**config.mk**
```make
export PLATFORM = ihp-sg13g2
export DESIGN_NAME = crc_stream_flat
export DESIGN_NICKNAME = d
export VERILOG_FILES = /design/src/rtl/crc_pkg.sv /design/src/rtl/crc_stream_if.sv /design/src/rtl/crc_step.sv /design/src/rtl/crc_stream.sv /design/src/flat_wrapper.sv
export SDC_FILE = /design/constraint.sdc
export NUM_CORES = 1
export LEC_CHECK = 0
export ABC_AREA = 1
export CORE_MARGIN = 22
export CORE_UTILIZATION = 65
export CTS_CLUSTER_SIZE = 5
export DETAILED_ROUTE_END_ITERATION = 12
export DONT_BUFFER_PORTS = 1
export HOLD_SLACK_MARGIN = 0.05
export PLACE_DENSITY = 0.94
export SLEW_MARGIN = 0
export SYNTH_ARGS = -nofsm -noshare
export SYNTH_HDL_FRONTEND = slang
export SYNTH_HIERARCHICAL = 1
export SYNTH_SLANG_ARGS = --single-unit
```
**constraint.sdc**
```tcl
create_clock -name clk -period 1.36 [get_ports clk]
set_clock_uncertainty 0.05 [all_clocks]
set_input_delay 0.068 -clock clk [delete_from_list [all_inputs] [get_ports clk]]
set_output_delay 0.068 -clock clk [all_outputs]
set_load 0.02 [all_outputs]
```
**src/rtl/crc_pkg.sv**
```systemverilog
// Shared types and helpers for the streaming CRC engine.
package crc_pkg;

  typedef enum logic [1:0] {
    IDLE  = 2'd0,
    SHIFT = 2'd1,
    DONE  = 2'd2
  } state_e;

  // Reverses the low w bits of x; result lands in the low w bits.
  function automatic logic [31:0] bit_rev(
    input logic [31:0] x,
    input int          w
  );
    logic [31:0] r;
    int          j;
    r = '0;
    for (int i = 0; i < 32; i++) begin
      j = w - 1 - i;
      if (j >= 0) r[i] = x[j[4:0]];
    end
    return r;
  endfunction

endpackage

```
**src/rtl/crc_stream_if.sv**
```systemverilog
// Valid/ready word stream feeding the CRC engine.
interface crc_stream_if #(
  parameter int DATA_W = 8
) ();
  logic              in_valid;
  logic              in_ready;
  logic [DATA_W-1:0] in_data;
  logic              in_last;

  modport master (
    output in_valid,
    output in_data,
    output in_last,
    input  in_ready
  );

  modport slave (
    input  in_valid,
    input  in_data,
    input  in_last,
    output in_ready
  );
endinterface

```
**src/rtl/crc_step.sv**
```systemverilog
// Combinational BPC-bit CRC update, MSB of i_bits enters first.
module crc_step #(
  parameter int               CRC_W = 8,
  parameter int               BPC   = 1,
  parameter logic [CRC_W-1:0] POLY  = CRC_W'(7)
) (
  input  logic [CRC_W-1:0] i_acc,
  input  logic [BPC-1:0]   i_bits,
  output logic [CRC_W-1:0] o_acc
);

  logic [CRC_W-1:0] w_a;
  logic             w_fb;

  always_comb begin
    w_a  = i_acc;
    w_fb = 1'b0;
    for (int k = BPC - 1; k >= 0; k--) begin
      w_fb = w_a[CRC_W-1] ^ i_bits[k];
      w_a  = {w_a[CRC_W-2:0], 1'b0}
           ^ (w_fb ? POLY : '0);
    end
    o_acc = w_a;
  end

endmodule

```
**src/rtl/crc_stream.sv**
```systemverilog
// Streaming CRC: accepts a word, shifts it in BPC bits
// per cycle, and publishes the frame CRC on in_last.
module crc_stream
  import crc_pkg::*;
#(
  parameter int          CRC_W       = 8,
  parameter int          DATA_W      = 8,
  parameter int          BPC         = 1,
  parameter logic [31:0] POLY        = 32'h07,
  parameter logic [31:0] INIT        = 32'h0,
  parameter logic [31:0] XOR_OUT     = 32'h0,
  parameter bit          REFLECT_IN  = 1'b0,
  parameter bit          REFLECT_OUT = 1'b0
) (
  input  logic             clk,
  input  logic             rst_n,
  input  logic             clr,
  crc_stream_if.slave      s_in,
  output logic [CRC_W-1:0] crc,
  output logic             crc_valid,
  output logic             busy
);

  localparam int STEPS = DATA_W / BPC;
  localparam int CNT_W = (STEPS > 1) ? $clog2(STEPS) : 1;
  localparam logic [CNT_W-1:0] LAST_CNT = CNT_W'(STEPS - 1);
  localparam logic [CRC_W-1:0] P = POLY[CRC_W-1:0];
  localparam logic [CRC_W-1:0] I = INIT[CRC_W-1:0];
  localparam logic [CRC_W-1:0] X = XOR_OUT[CRC_W-1:0];

  state_e            r_state;
  state_e            w_next;
  logic [CRC_W-1:0]  r_acc;
  logic [CRC_W-1:0]  r_crc;
  logic [CRC_W-1:0]  w_acc_step;
  logic [CRC_W-1:0]  w_res;
  logic [DATA_W-1:0] r_data;
  logic [DATA_W-1:0] w_din;
  logic [CNT_W-1:0]  r_cnt;
  logic              r_last;
  logic              r_live;
  logic              r_valid;
  logic              w_ready;
  logic              w_accept;
  logic              w_final;

  // LSB-first feed is done by reversing once at accept time.
  assign w_din = REFLECT_IN
    ? DATA_W'(bit_rev(32'(s_in.in_data), DATA_W))
    : s_in.in_data;

  assign w_res = (REFLECT_OUT
    ? CRC_W'(bit_rev(32'(r_acc), CRC_W))
    : r_acc) ^ X;

  assign w_accept      = s_in.in_valid & w_ready;
  assign w_final       = (r_cnt == LAST_CNT);
  assign s_in.in_ready = w_ready;
  assign crc           = r_crc;
  assign crc_valid     = r_valid;

  crc_step #(
    .CRC_W (CRC_W),
    .BPC   (BPC),
    .POLY  (P)
  ) u_step (
    .i_acc  (r_acc),
    .i_bits (r_data[DATA_W-1 -: BPC]),
    .o_acc  (w_acc_step)
  );

  always_ff @(posedge clk or negedge rst_n) begin
    if (!rst_n) r_state <= IDLE;
    else        r_state <= w_next;
  end

  always_comb begin
    w_next = r_state;
    if (clr) begin
      w_next = IDLE;
    end else begin
      unique case (r_state)
        IDLE:    if (w_accept) w_next = SHIFT;
        SHIFT:   if (w_final)
                   w_next = r_last ? DONE : IDLE;
        DONE:    w_next = IDLE;
        default: w_next = IDLE;
      endcase
    end
  end

  // r_live holds in_ready low until the first edge out of reset.
  always_comb begin
    w_ready = 1'b0;
    busy    = 1'b1;
    unique case (r_state)
      IDLE: begin
        w_ready = r_live & ~clr;
        busy    = 1'b0;
      end
      default: ;
    endcase
  end

  always_ff @(posedge clk or negedge rst_n) begin
    if (!rst_n) begin
      r_acc   <= I;
      r_cnt   <= '0;
      r_crc   <= '0;
      r_valid <= 1'b0;
      r_data  <= '0;
      r_last  <= 1'b0;
      r_live  <= 1'b0;
    end else begin
      r_live  <= 1'b1;
      r_valid <= 1'b0;
      if (clr) begin
        r_acc <= I;
        r_cnt <= '0;
      end else begin
        unique case (r_state)
          IDLE: if (w_accept) begin
            r_data <= w_din;
            r_last <= s_in.in_last;
            r_cnt  <= '0;
          end
          SHIFT: begin
            r_acc  <= w_acc_step;
            r_data <= r_data << BPC;
            r_cnt  <= w_final ? '0 : r_cnt + 1'b1;
          end
          DONE: begin
            r_crc   <= w_res;
            r_valid <= 1'b1;
            r_acc   <= I;
          end
          default: ;
        endcase
      end
    end
  end

endmodule

```
**src/flat_wrapper.sv**
```systemverilog
// flat-port wrapper written by rule: the top's interface ports become plain ports
module crc_stream_flat import crc_pkg::*;
#(
  parameter int          CRC_W       = 8,
  parameter int          DATA_W      = 8,
  parameter int          BPC         = 1,
  parameter logic [31:0] POLY        = 32'h07,
  parameter logic [31:0] INIT        = 32'h0,
  parameter logic [31:0] XOR_OUT     = 32'h0,
  parameter bit          REFLECT_IN  = 1'b0,
  parameter bit          REFLECT_OUT = 1'b0
)
  (clk, rst_n, clr, crc, crc_valid, busy, s_in_in_valid, s_in_in_data, s_in_in_last, s_in_in_ready);
  crc_stream_if #(.DATA_W(DATA_W)) s_in_i ();
  input  logic clk;
  input  logic rst_n;
  input  logic clr;
  output logic [CRC_W-1:0] crc;
  output logic crc_valid;
  output logic busy;
  input wire logic [$bits(s_in_i.in_valid)-1:0] s_in_in_valid;
  input wire logic [$bits(s_in_i.in_data)-1:0] s_in_in_data;
  input wire logic [$bits(s_in_i.in_last)-1:0] s_in_in_last;
  output wire logic [$bits(s_in_i.in_ready)-1:0] s_in_in_ready;
  assign s_in_i.in_valid = s_in_in_valid;
  assign s_in_i.in_data = s_in_in_data;
  assign s_in_i.in_last = s_in_in_last;
  assign s_in_in_ready = s_in_i.in_ready;
  crc_stream #(.CRC_W(CRC_W), .DATA_W(DATA_W), .BPC(BPC), .POLY(POLY), .INIT(INIT), .XOR_OUT(XOR_OUT), .REFLECT_IN(REFLECT_IN), .REFLECT_OUT(REFLECT_OUT)) u_core (.clk(clk), .rst_n(rst_n), .clr(clr), .s_in(s_in_i), .crc(crc), .crc_valid(crc_valid), .busy(busy));
endmodule
```
Word level (Yosys, flattened, before mapping)

Index checks and enable logic that the tools add are counted.

Flip-flop bits (word level): 32
Latch bits: 0
RAM bits: 0
Memory bits (read-only): 0
Input port bits: 13
Output and inout port bits: 11
Word-level logic and storage cells: 47
Memories kept: 0

$add $sub $neg: 1
Multiply operators: 0
Divide/modulo/power cells: 0
$lt $le $gt $ge: 0
Equality and inequality tests: 6
Shift operators: 0
Muxes and demuxes: 18
Bitwise logic cells: 5
Reduce and logical (&&, ||, !) cells: 9

Operators with widths:

| operator                                                         | count |
|---|---|
| 8-bit case mux with 2 select lines                               | 2 |
| 8-bit 2-to-1 mux                                                 | 2 |
| 3-bit 2-to-1 mux                                                 | 4 |
| 2-bit 2-to-1 mux                                                 | 4 |
| 8-bit by 3-bit bitwise XOR with 8-bit output                     | 1 |
| 3-bit by 2-bit != test with 1-bit output (second input constant) | 2 |
| 3-bit case mux with 2 select lines                               | 1 |
| 2-bit AND reduction                                              | 3 |
| 3-bit AND reduction                                              | 2 |
| 3-bit nonzero test                                               | 2 |
| 1-bit 2-to-1 mux                                                 | 4 |
| 2-bit case mux with 2 select lines                               | 1 |
| 3-bit by 1-bit adder with 3-bit output (second input constant)   | 1 |
| 3-bit == test (second input constant)                            | 1 |
| 1-bit AND                                                        | 2 |
| 2-bit by 1-bit == test with 1-bit output (second input constant) | 1 |
| 2-bit == test (second input constant)                            | 1 |
| 2-bit logical NOT                                                | 1 |
| 2-bit by 1-bit != test with 1-bit output (second input constant) | 1 |
| 2-bit nonzero test                                               | 1 |
| 1-bit inverter                                                   | 1 |
| 1-bit bitwise XOR                                                | 1 |

Depth between registers and ports, before layout

Gate-level depths: netlist (run 1).

Depth in word-level cells: 7
Depth in mapped cells: 7
Depth with buffers taken out: 6

Cells and area by module

Netlist (run 1), hierarchy kept.

By module, submodules not included:

| module     | times used | cells each | area each (um^2) | seq. area each (um^2) |
|---|---|---|---|---|
| crc_stream | 1          | 153        | 2614.6           | 1567.6 |
| crc_step   | 1          | 20         | 147.0            | 0.0 |

Worst setup path after synthesis (run 1)

No wires, ideal clock.

Path kind: reg2reg
From: reg u_core.r_state[0]
To: reg u_core.r_data[5]
Library setup time: 0.118 ns
Arrival: 0.699 ns
Data required time: 1.192 ns
Slack: 0.493 ns
Stages on the path, launching flop included: 8
Path buffers: 1
Clock period less this slack: 0.867 ns
Cells stage by stage: dfrbpq_1 -> inv_2 -> nor2_2 -> buf_2 -> nand2_1 -> o21ai_1 -> nand2_1 -> nand2_1

Longest elaborated chain between the ends: 5
Elaborated cells between the ends (all ways): 8
Those cells by class: eq/ne: 2; mux: 2; bitwise: 1; reduce/logical: 3

Ends and longest elaborated chain:

| element                                            | RTL line                            | text |
|---|---|---|
| start, declared                                    | crc_stream.sv:31                    | `state_e r_state;` |
| start signal, assigned                             | crc_stream.sv:74                    | `else r_state <= w_next;` |
| 2-bit logical NOT                                  | crc_stream.sv:96, crc_stream.sv:121 |  |
| 1-bit 2-to-1 mux                                   | crc_stream.sv:96                    | `unique case (r_state)` |
| 1-bit AND                                          | crc_stream.sv:56                    | `assign w_accept = s_in.in_valid & w_ready;` |
| 2-bit by 1-bit != test with 1-bit output (no line) | --                                  |  |
| 3-bit AND reduction (no line)                      | --                                  |  |
| end signal, assigned                               | crc_stream.sv:123                   | `r_data <= w_din;` |
| end signal, assigned                               | crc_stream.sv:129                   | `r_data <= r_data << BPC;` |
| end, declared                                      | crc_stream.sv:37                    | `logic [DATA_W-1:0] r_data;` |

Parallel ways exist; a longest one is shown, timed or not.
A chain may end at the register's enable or synchronous reset.

Worst setup path in the final report (run 1)

From: reg u_core.r_state[0]
To: reg u_core.r_data[2]

Same word-level chain as after synthesis.

==> metrics.yaml, run 1 <==
placed_design:
  io_buffer_count: 0
  place_congestion: 0.502
  dp_hpwl_microns: 3300
  dp_slack_ps: 207
detailed_routing:
  metal3_length_microns: 1920
  ant_nets: 0
  drt_first_iter_violations: 102
  routed_wl_microns: 4890
  wl_metal2_microns: 2660
  drc: 0
  routedWlPerCell_microns: 24.8
  avgViaCountPerCell: 6.24
  drt_first_pass_iters: 4
  metal4RoutedLength_microns: 313
  vias: 1229
floorplan:
  core_sq_mm: 0.00416
  pin_count: 24
  num_tap_cells: 0
  die_area_sq_mm: 0.0119
  die_w_microns: 109
  row_count: 17
  initial_core_util: 0.663
  die_h_microns: 109
setup_path:
  crit_top_cell: "nand2_1"
  worstPathArrival_ps: 1290
  reg2reg_slack_ps: 140
  slowest_stage: "nand4_1"
  critPathRequiredTime_ps: 1430
  regToRegEndpoint: "u_core/r_data[2]"
  endpoint: "u_core/r_data[2]"
  critical_path.cell_chain: "nor2_1 -> nand4_1 -> nand2_2 -> nand2_1 -> nand2_1"
  cp-end-kind: "flop"
  critPathMaxStageDelay_ps: 360
  cp.depth: 5
  crit_start: "u_core/r_state[0]"
  r2r_cells: 5
  crit_fanout: 8
  path_class: "reg2reg"
  critical_path_buf_inv_count: 0
  crit_family: "simple AND/OR/NAND/NOR gates"
  critPathLaunchType: "flop"
  worstReg2RegStart: "u_core/r_state[0]"
cts:
  cts_sinks: 32
  cts_max_level: 3
  post_cts_resized: 0
  clk_latency_ps: 240
  cts_buffers: 9
  path_clk_slew_ps: 50
  cts_setup_buffers: 0
  clockRootBuffer: "buf_2"
  clockBufferDepth: 2
  cts_tree: "built"
  hold_buffers: 13
synthesis:
  ys_seq_area_frac: 0.568
  yosysUniqueCellTypes: 22
  synth.area.top_cells: "dfrbpq_1 57%, nand2_1 12%, o21ai_1 5.9%, mux2_1 5.3%, inv_1 4.9%"
  yosysWarnings: 5
  syn_avg_cell_area_sq_um: 16.0
  synth_seq_cells: 32
  synth_area_sq_mm: 0.00276
  yosysTopAreaCellShare: 0.568
  ys.flop_type: "dfrbpq_1"
  yosys.area.top_type: "dfrbpq_1"
  syn-num-nets: 186
  synthTopCellsByCount: "44 x nand2_1, 32 x dfrbpq_1, 25 x inv_1"
  synthMostInstantiatedCell: "nand2_1"
  synth_cells: 173
job:
  maxCapViolCount: 0
finish:
  seqCellArea_sq_mm: 0.00157
  fillers: 174
  n_antenna_cell: 0
  multi_input_area_sq_um: 927
  area_delta_synth_final_pct: 10.4
  drive_above_1_share: 0.0812
  nNetsFinal: 212
global_routing:
  grt_start_max_net_pins: 33
  antenna_found_initial: 0
  overflow: 0
  first_global_vias: 1145
  metal3_usage: 0.0779
  grt_pass1_wl_microns: 7440
  busiest_layer: "Metal2"
  grtUsagemetal2: 0.167
  grt.total_usage: 0.0588
  metal4_usage: 0.00241
timing:
  rsz0062_at_grt: "false"
  maxSlewViolCount: 0
  post-route-min-period_ps: 1220
  maxSlewHeadroom: 0.851
  hold_viol_final: 0
  finalCritPeriodShare: 0.899
  timing.hold.ws_ps: 115
  worst_pin_slew_ps: 374
  setup_violations: 0
  drv_fanout: 0
  fmax_mhz: 818
  setup_tns_ps: 0
  setup_slack_ps: 138
run_status:
  status: "complete, no violations"
power_and_ir_drop:
  power_leakage_uw: 0.0901
  vdd_ir_drop_max_mv: 7.90
  powerDensity_mw_per_mm2: 641
hold_path:
  hp-class: "in2reg"
==> area by class of cell <==
type | instances | area share
tie | 1 | 0.00238
multi-input combinational | 101 | 0.304
inverter | 27 | 0.0494
timing repair buffer | 27 | 0.103
sequential | 32 | 0.514
clock buffer | 9 | 0.0268
==> worst min-delay path, stage by stage <==
cell	delay (ps)
nand4_1	120
nand3_1	110
nand2_1	50
==> cells in the final DEF (no fill, tap or decap), drive strengths merged <==
cell type    Yosys  final
nand2           46     46
dfrbpq          32     32
inv             27     27
buf             12     23
o21ai           18     18
nand3           13     13
dlygate4sd3      0     13
mux2             8      8
nor2             5      5
nor3             3      3
nor2b            2      2
nand2b           2      2
a21oi            2      2
nand4            1      1
tiehi            1      1
xnor2            1      1
==> registers in the layout, summed over array words and instances, names as in the netlist <==
signal and flops:
u_core/crc 8, u_core/crc_valid 1, u_core/r_acc 8, u_core/r_cnt 3, u_core/r_data 8, u_core/r_last 1, u_core/r_live 1, u_core/r_state 2
==> per-layer routing <==
metal,part of all wire,vias to the layer above
Metal1,-,612
Metal2,0.54,552
Metal3,0.39,65
Metal4,0.064,0
Metal5,0,-
==> worst min path at each step <==
| stage | slack, ps | startpoint | to | cells past startpoint |
|---|---|---|---|---|
| 3_5_place_dp | 130 | rst_n | u_core/r_data[1] | 0 |
| 5_1_grt | 110 | s_in_in_valid | u_core/r_data[0] | 3 |
| 6_report | 110 | s_in_in_valid | u_core/r_data[0] | 3 |
| 3_3_place_gp | 130 | rst_n | u_core/r_data[3] | 0 |
| 2_1_floorplan | 120 | rst_n | u_core/crc[0] | 0 |
| 4_1_cts | 100 | s_in_in_valid | u_core/r_state[0] | 3 |
==> cells by family (layout without fill, tap and decap cells) <==
group | count (synthesis) | count (layout) | synth area share
and+or+nand+nor | 72 | 72 | 0.210
other | 1 | 1 | 0.00263
muxes | 8 | 8 | 0.0526
buffers and inverters | 39 | 63 | 0.0940
xor gates and xnor gates | 1 | 1 | 0.00526
AOI/OAI and AO/OA | 20 | 20 | 0.0677
DFF | 32 | 32 | 0.568
==> per-stage QoR <==
step | cells | power, uW | utilization | area (sq um)
3_3_place_gp | 170 | 1580 | 0.653 | 2720
4_1_cts | 192 | 1940 | 0.723 | 3010
6_report | 197 | 1950 | 0.732 | 3050
2_1_floorplan | 173 | 1560 | - | 2760
5_1_grt | 197 | 2020 | 0.732 | 3050
3_5_place_dp | 170 | 1590 | 0.653 | 2720
==> power by group <==
| group | internal (uW) | switching, uW |
|---|---|---|
| combinational | 83.4 | 111 |
| clock | 129 | 203 |
| sequential | 1380 | 42.5 |
(Power assumes the default switching activity.)
==> run 2, diff against run 1 <==
--- a/config.mk
+++ b/config.mk
@@ -8,6 +8,7 @@
 export ABC_AREA = 1
 export CORE_MARGIN = 22
 export CORE_UTILIZATION = 65
+export CTS_BUF_LIST = sg13g2_buf_4 sg13g2_buf_8
 export CTS_CLUSTER_SIZE = 5
 export DETAILED_ROUTE_END_ITERATION = 12
 export DONT_BUFFER_PORTS = 1
==> run 2 against run 1 <==
Maximum frequency increased by 2.9%. Critical path depth unchanged. Utilization increased by 0.78 points. Clock power increased by 36%. Worst hold slack got worse by 32 ps. Critical endpoint unchanged. Wire length decreased by 2.6%. Final cell count decreased by 0.51%. Highest routed layer is now Metal5. Global-route usage decreased by 0.21 points. Sequential cell count unchanged. Critical path type unchanged.
==> metrics.yaml, run 2 (same netlist as run 1, synthesis figures left out) <==
floorplan:
  die_area_sq_mm: 0.0119
  row_count: 17
  die_h_microns: 109
  num_tap_cells: 0
  pin_count: 24
  die_w_microns: 109
  core_sq_mm: 0.00416
  initial_core_util: 0.663
detailed_routing:
  ant_nets: 0
  vias: 1210
  drt_first_pass_iters: 4
  drt_first_iter_violations: 99
  avgViaCountPerCell: 6.17
  routed_wl_microns: 4770
  drc: 0
  routedWlPerCell_microns: 24.3
setup_path:
  critPathMaxStageDelay_ps: 350
  critical_path.cell_chain: "nor2_1 -> nand4_1 -> nand2_2 -> nand2_1 -> nand2_1"
  crit_top_cell: "nand2_1"
  cp-end-kind: "flop"
  worstPathArrival_ps: 1230
  critPathLaunchType: "flop"
  reg2reg_slack_ps: 170
  regToRegEndpoint: "u_core/r_data[2]"
  crit_fanout: 8
  path_class: "reg2reg"
  critPathRequiredTime_ps: 1400
  worstReg2RegStart: "u_core/r_state[0]"
  r2r_cells: 5
  slowest_stage: "nand4_1"
power_and_ir_drop:
  power_leakage_uw: 0.0883
  vdd_ir_drop_max_mv: 11.9
  powerDensity_mw_per_mm2: 672
cts:
  cts_max_level: 3
  clockRootBuffer: "buf_4"
  cts_sinks: 32
  cts_buffers: 9
  cts_tree: "built"
  cts_setup_buffers: 0
  path_clk_slew_ps: 40
  clk_latency_ps: 210
  clockBufferDepth: 2
timing:
  maxSlewViolCount: 0
  finalCritPeriodShare: 0.873
  post-route-min-period_ps: 1190
  maxSlewHeadroom: 0.853
  hold_viol_final: 0
  worst_pin_slew_ps: 369
  drv_fanout: 0
  fmax_mhz: 842
  rsz0062_at_grt: "false"
  setup_violations: 0
  setup_tns_ps: 0
  timing.hold.ws_ps: 82.9
finish:
  multi_input_area_sq_um: 927
  utilization: 0.740
  nNetsFinal: 211
  final_common_cell: "nand2_1"
  n_antenna_cell: 0
  fillers: 174
  stdcell_count: 196
  layout_common_cells: "44 x nand2_1, 32 x dfrbpq_1, 25 x inv_1"
  drive_above_1_share: 0.0816
  area_delta_synth_final_pct: 11.6
  seqCellArea_sq_mm: 0.00157
  post-route-cell-area_sq_mm: 0.00308
hold_path:
  hp-class: "in2reg"
  worstHoldEndpoint: "u_core/r_state[1]"
  hp-start: "clr"
  hold-path-cell-count: 5
placed_design:
  dpl-instance-area_sq_mm: 0.00272
  io_buffer_count: 0
  place_inst: 170
  place_congestion: 0.502
  dp_hpwl_microns: 3300
global_routing:
  first_global_vias: 1132
  grt_pass1_wl_microns: 7300
  antenna_found_initial: 0
  grt.total_usage: 0.0567
  overflow: 0
  grt_start_max_net_pins: 33
run_status:
  status: "complete, no violations"
job:
  maxCapViolCount: 0
[run 2: changes by cell type in the layout (fill, tap and decap cells not counted), sizes merged]
cell         before  now
dlygate4sd3      13   12
[run 2: metal layers]
layer	wire length, microns	vias up	GRT usage	part of all wire
Metal5	12	-	0	0.0025
Metal4	300	3	0	0.063
Metal2	2570	536	0.161	0.54
Metal1	-	607	-	-
Metal3	1890	64	0.0767	0.40
[run 2: what timing repair did]
action / 4_1_cts / 5_1_grt
gates resized for setup: 0 / 0
setup endpoints to repair: 0 / 0
hold buffers: 12 / 0
endpoints found under the hold margin: 54 / 0
[run 2: worst max-delay path by stage]
stage	start	to	slack, ps	cells after the start
after floorplan	u_core/r_state[0]	u_core/r_data[5]	490	7
after global placement	u_core/r_state[1]	u_core/r_data[2]	270	5
after detailed placement	u_core/r_state[0]	u_core/r_data[5]	210	5
after CTS	u_core/r_state[0]	u_core/r_data[1]	170	5
after global routing	u_core/r_state[0]	u_core/r_data[2]	40	5
final	u_core/r_state[0]	u_core/r_data[2]	170	5
[run 2: critical path: cells and delay by family, from the launching register on]
| family | cells | cell delay, ps |
|---|---|---|
| and+or+nand+nor | 5 | 800 |
| DFF | 1 | 210 |
[run 2: cell type report]
type | instances | share of cell area
clock buffer | 9 | 0.0424
timing repair buffer | 26 | 0.0966
tie | 1 | 0.00236
inverter | 27 | 0.0489
sequential | 32 | 0.509
multi-input combinational | 101 | 0.301
[run 2: through the flow]
stage	total power [uW]	setup slack, ps
after global routing	2140	36.1
final	2070	172
after CTS	2070	169
after detailed placement	1590	207
after floorplan	1560	493
after global placement	1580	270
[run 2: power breakdown]
part / total, uW / switching, uW / internal, uW
Sequential: 1430 / 40.8 / 1390
Combinational: 190 / 110 / 80.7
Clock: 450 / 209 / 241
==> run 3, diff against run 2 <==
--- a/config.mk
+++ b/config.mk
@@ -13,9 +13,8 @@
 export DETAILED_ROUTE_END_ITERATION = 12
 export DONT_BUFFER_PORTS = 1
 export HOLD_SLACK_MARGIN = 0.05
-export PLACE_DENSITY = 0.94
+export PLACE_DENSITY = 0.95
 export SLEW_MARGIN = 0
 export SYNTH_ARGS = -nofsm -noshare
 export SYNTH_HDL_FRONTEND = slang
-export SYNTH_HIERARCHICAL = 1
 export SYNTH_SLANG_ARGS = --single-unit
==> run 3 against run 2 <==
Sequential power is essentially flat. Die area shrank 3.5%. Combinational power shrank 9%. Non-clock buffer count grew 1. Setup slack lost 54 ps. Wire length shrank 0.10%. First-iteration DRC count shrank 30%. Utilization grew 5.0 points. Area after synthesis shrank 5.8%. Sequential cell count is the same. Critical endpoint is now u_core.r_data[0]. Largest cell class unchanged.
==> metrics.yaml, run 3 <==
global_routing:
  overflow: 0
  grt.total_usage: 0.0614
  grt_pass1_wl_microns: 7210
  first_global_vias: 1119
  grt_start_max_net_pins: 33
  antenna_found_initial: 0
synthesis:
  yosysUniqueCellTypes: 19
  ys_seq_area_frac: 0.603
  syn_avg_cell_area_sq_um: 16.4
  synth.area.top_cells: "dfrbpq_1 60%, nand2_1 13%, o21ai_1 7.3%, nand3_1 4.2%, inv_1 4.0%"
  synthMostInstantiatedCell: "nand2_1"
  synthTopCellsByCount: "47 x nand2_1, 32 x dfrbpq_1, 21 x o21ai_1"
  yosysWarnings: 1
  syn-num-nets: 172
  yosysTopAreaCellShare: 0.603
  synth_cells: 159
  synth_seq_cells: 32
  yosys.area.top_type: "dfrbpq_1"
  synth_area_sq_mm: 0.00260
  ys.flop_type: "dfrbpq_1"
detailed_routing:
  vias: 1144
  avgViaCountPerCell: 6.02
  routed_wl_microns: 4760
  routedWlPerCell_microns: 25.1
  ant_nets: 0
  drc: 0
  drt_first_iter_violations: 69
  drt_first_pass_iters: 4
setup_path:
  critPathLaunchType: "flop"
  critPathRequiredTime_ps: 1400
  worstReg2RegStart: "u_core.r_state[1]"
  regToRegEndpoint: "u_core.r_data[0]"
  worstPathArrival_ps: 1290
  r2r_cells: 6
  crit_start: "u_core.r_state[1]"
  path_class: "reg2reg"
  crit_fanout: 3
  cp-end-kind: "flop"
  reg2reg_slack_ps: 120
  endpoint: "u_core.r_data[0]"
floorplan:
  die_area_sq_mm: 0.0115
  row_count: 16
  initial_core_util: 0.684
  core_sq_mm: 0.00380
  pin_count: 24
  num_tap_cells: 0
  die_w_microns: 107
  die_h_microns: 107
cts:
  cts_tree: "built"
  cts_buffers: 9
  cts_max_level: 3
  cts_setup_buffers: 0
  hold_buffers: 13
  post_cts_resized: 0
  path_clk_slew_ps: 40
  cts_sinks: 32
  clockBufferDepth: 2
  clockRootBuffer: "buf_4"
  clk_latency_ps: 210
finish:
  n_antenna_cell: 0
  final_common_cell: "nand2_1"
  layout_common_cells: "47 x nand2_1, 32 x dfrbpq_1, 21 x o21ai_1"
  nNetsFinal: 205
  drive_above_1_share: 0.0684
  post-route-cell-area_sq_mm: 0.00300
  area_delta_synth_final_pct: 15.5
hold_path:
  hp-class: "in2reg"
  hp-start: "clr"
  hold-path-cell-count: 3
job:
  maxCapViolCount: 0
power_and_ir_drop:
  power_switching_share: 0.166
  internal_power_uw: 1700
  power_frac_comb: 0.085
  pwr-share-clk: 0.217
  powerDensity_mw_per_mm2: 679
  power_leakage_uw: 0.0698
  vdd_ir_drop_max_mv: 4.49
  pwr-share-seq: 0.698
  power.switching_uw: 339
  power_uw: 2040
timing:
  setup_tns_ps: 0
  post-route-min-period_ps: 1240
  fmax_mhz: 805
  finalCritPeriodShare: 0.913
  hold_viol_final: 0
  timing.hold.ws_ps: 83.8
  rsz0062_at_grt: "false"
  drv_fanout: 0
  maxSlewHeadroom: 0.909
  maxSlewViolCount: 0
  worst_pin_slew_ps: 228
  setup_violations: 0
placed_design:
  io_buffer_count: 0
  dpl-instance-area_sq_mm: 0.00263
  place_congestion: 0.507
  dp_hpwl_microns: 3380
run_status:
  status: "complete, no violations"
==> run 3: cell count changes after synthesis, sizes merged <==
cell | before | now
nor3 | 3 | 2
buf | 12 | 5
nand3 | 13 | 12
mux2 | 8 | 3
xnor2 | 1 | 3
o21ai | 18 | 21
nand2 | 46 | 49
inv | 27 | 20
nor2b | 2 | 1
==> run 3: cell families (layout without fill, tap and decap cells) <==
family	count (synthesis)	in the layout	share of synthesized area
simple gates	72	72	0.218
flops	32	32	0.603
buf+inv	25	56	0.0586
compound gates	23	23	0.0802
xor+xnor	3	3	0.0167
mux	3	3	0.0209
other cells	1	1	0.00279
==> run 3: worst min path at each step <==
stage,to,slack (ps)
after floorplan,u_core.crc[0],120
after global placement,u_core.r_data[2],130
after detailed placement,u_core.r_data[2],130
after CTS,u_core.r_last,80
after global routing,u_core.r_acc[7],100
final,u_core.r_last,80
==> run 3: area by class of cell <==
type / count / area, sq um
Clock buffer: 9 / 131
Fill cell: 146 / 798
Inverter: 20 / 111
Multi-Input combinational cell: 101 / 875
Sequential cell: 32 / 1570
Tie cell: 1 / 7.26
Timing Repair Buffer: 27 / 314
==> run 3: through the flow <==
step / util / std cells / worst slack, ps
CTS: 0.781 / 185 / 175
global route: 0.790 / 190 / 48.6
finish: 0.790 / 190 / 118
global placement: 0.690 / 163 / 353
detailed placement: 0.690 / 163 / 258
floorplan: - / 159 / 490
==> run 3: power by group through the flow <==
| stage | combinational, uW | sequential, uW | clock [uW] |
|---|---|---|---|
| 5_1_grt | 194 | 1430 | 486 |
| 2_1_floorplan | 105 | 1420 | 0 |
| 3_3_place_gp | 120 | 1430 | 0 |
| 4_1_cts | 167 | 1420 | 450 |
| 3_5_place_dp | 133 | 1440 | 0 |
| 6_report | 173 | 1420 | 444 |
==> run 3: worst max-delay path: stages, from the launching register on <==
cell	delay [ps]
dfrbpq_1	200
nor2_1	130
nand2_1	100
nor2b_1	110
nand3_1	100
dlygate4sd3_1	400
nand2_1	40
==> run 3: per-layer routing <==
metal | GRT usage | wire, microns | vias to the layer above
Metal5 | 0 | 0 | -
Metal4 | 0 | 213 | 0
Metal3 | 0.0816 | 1870 | 43
Metal2 | 0.177 | 2680 | 508
Metal1 | - | - | 593
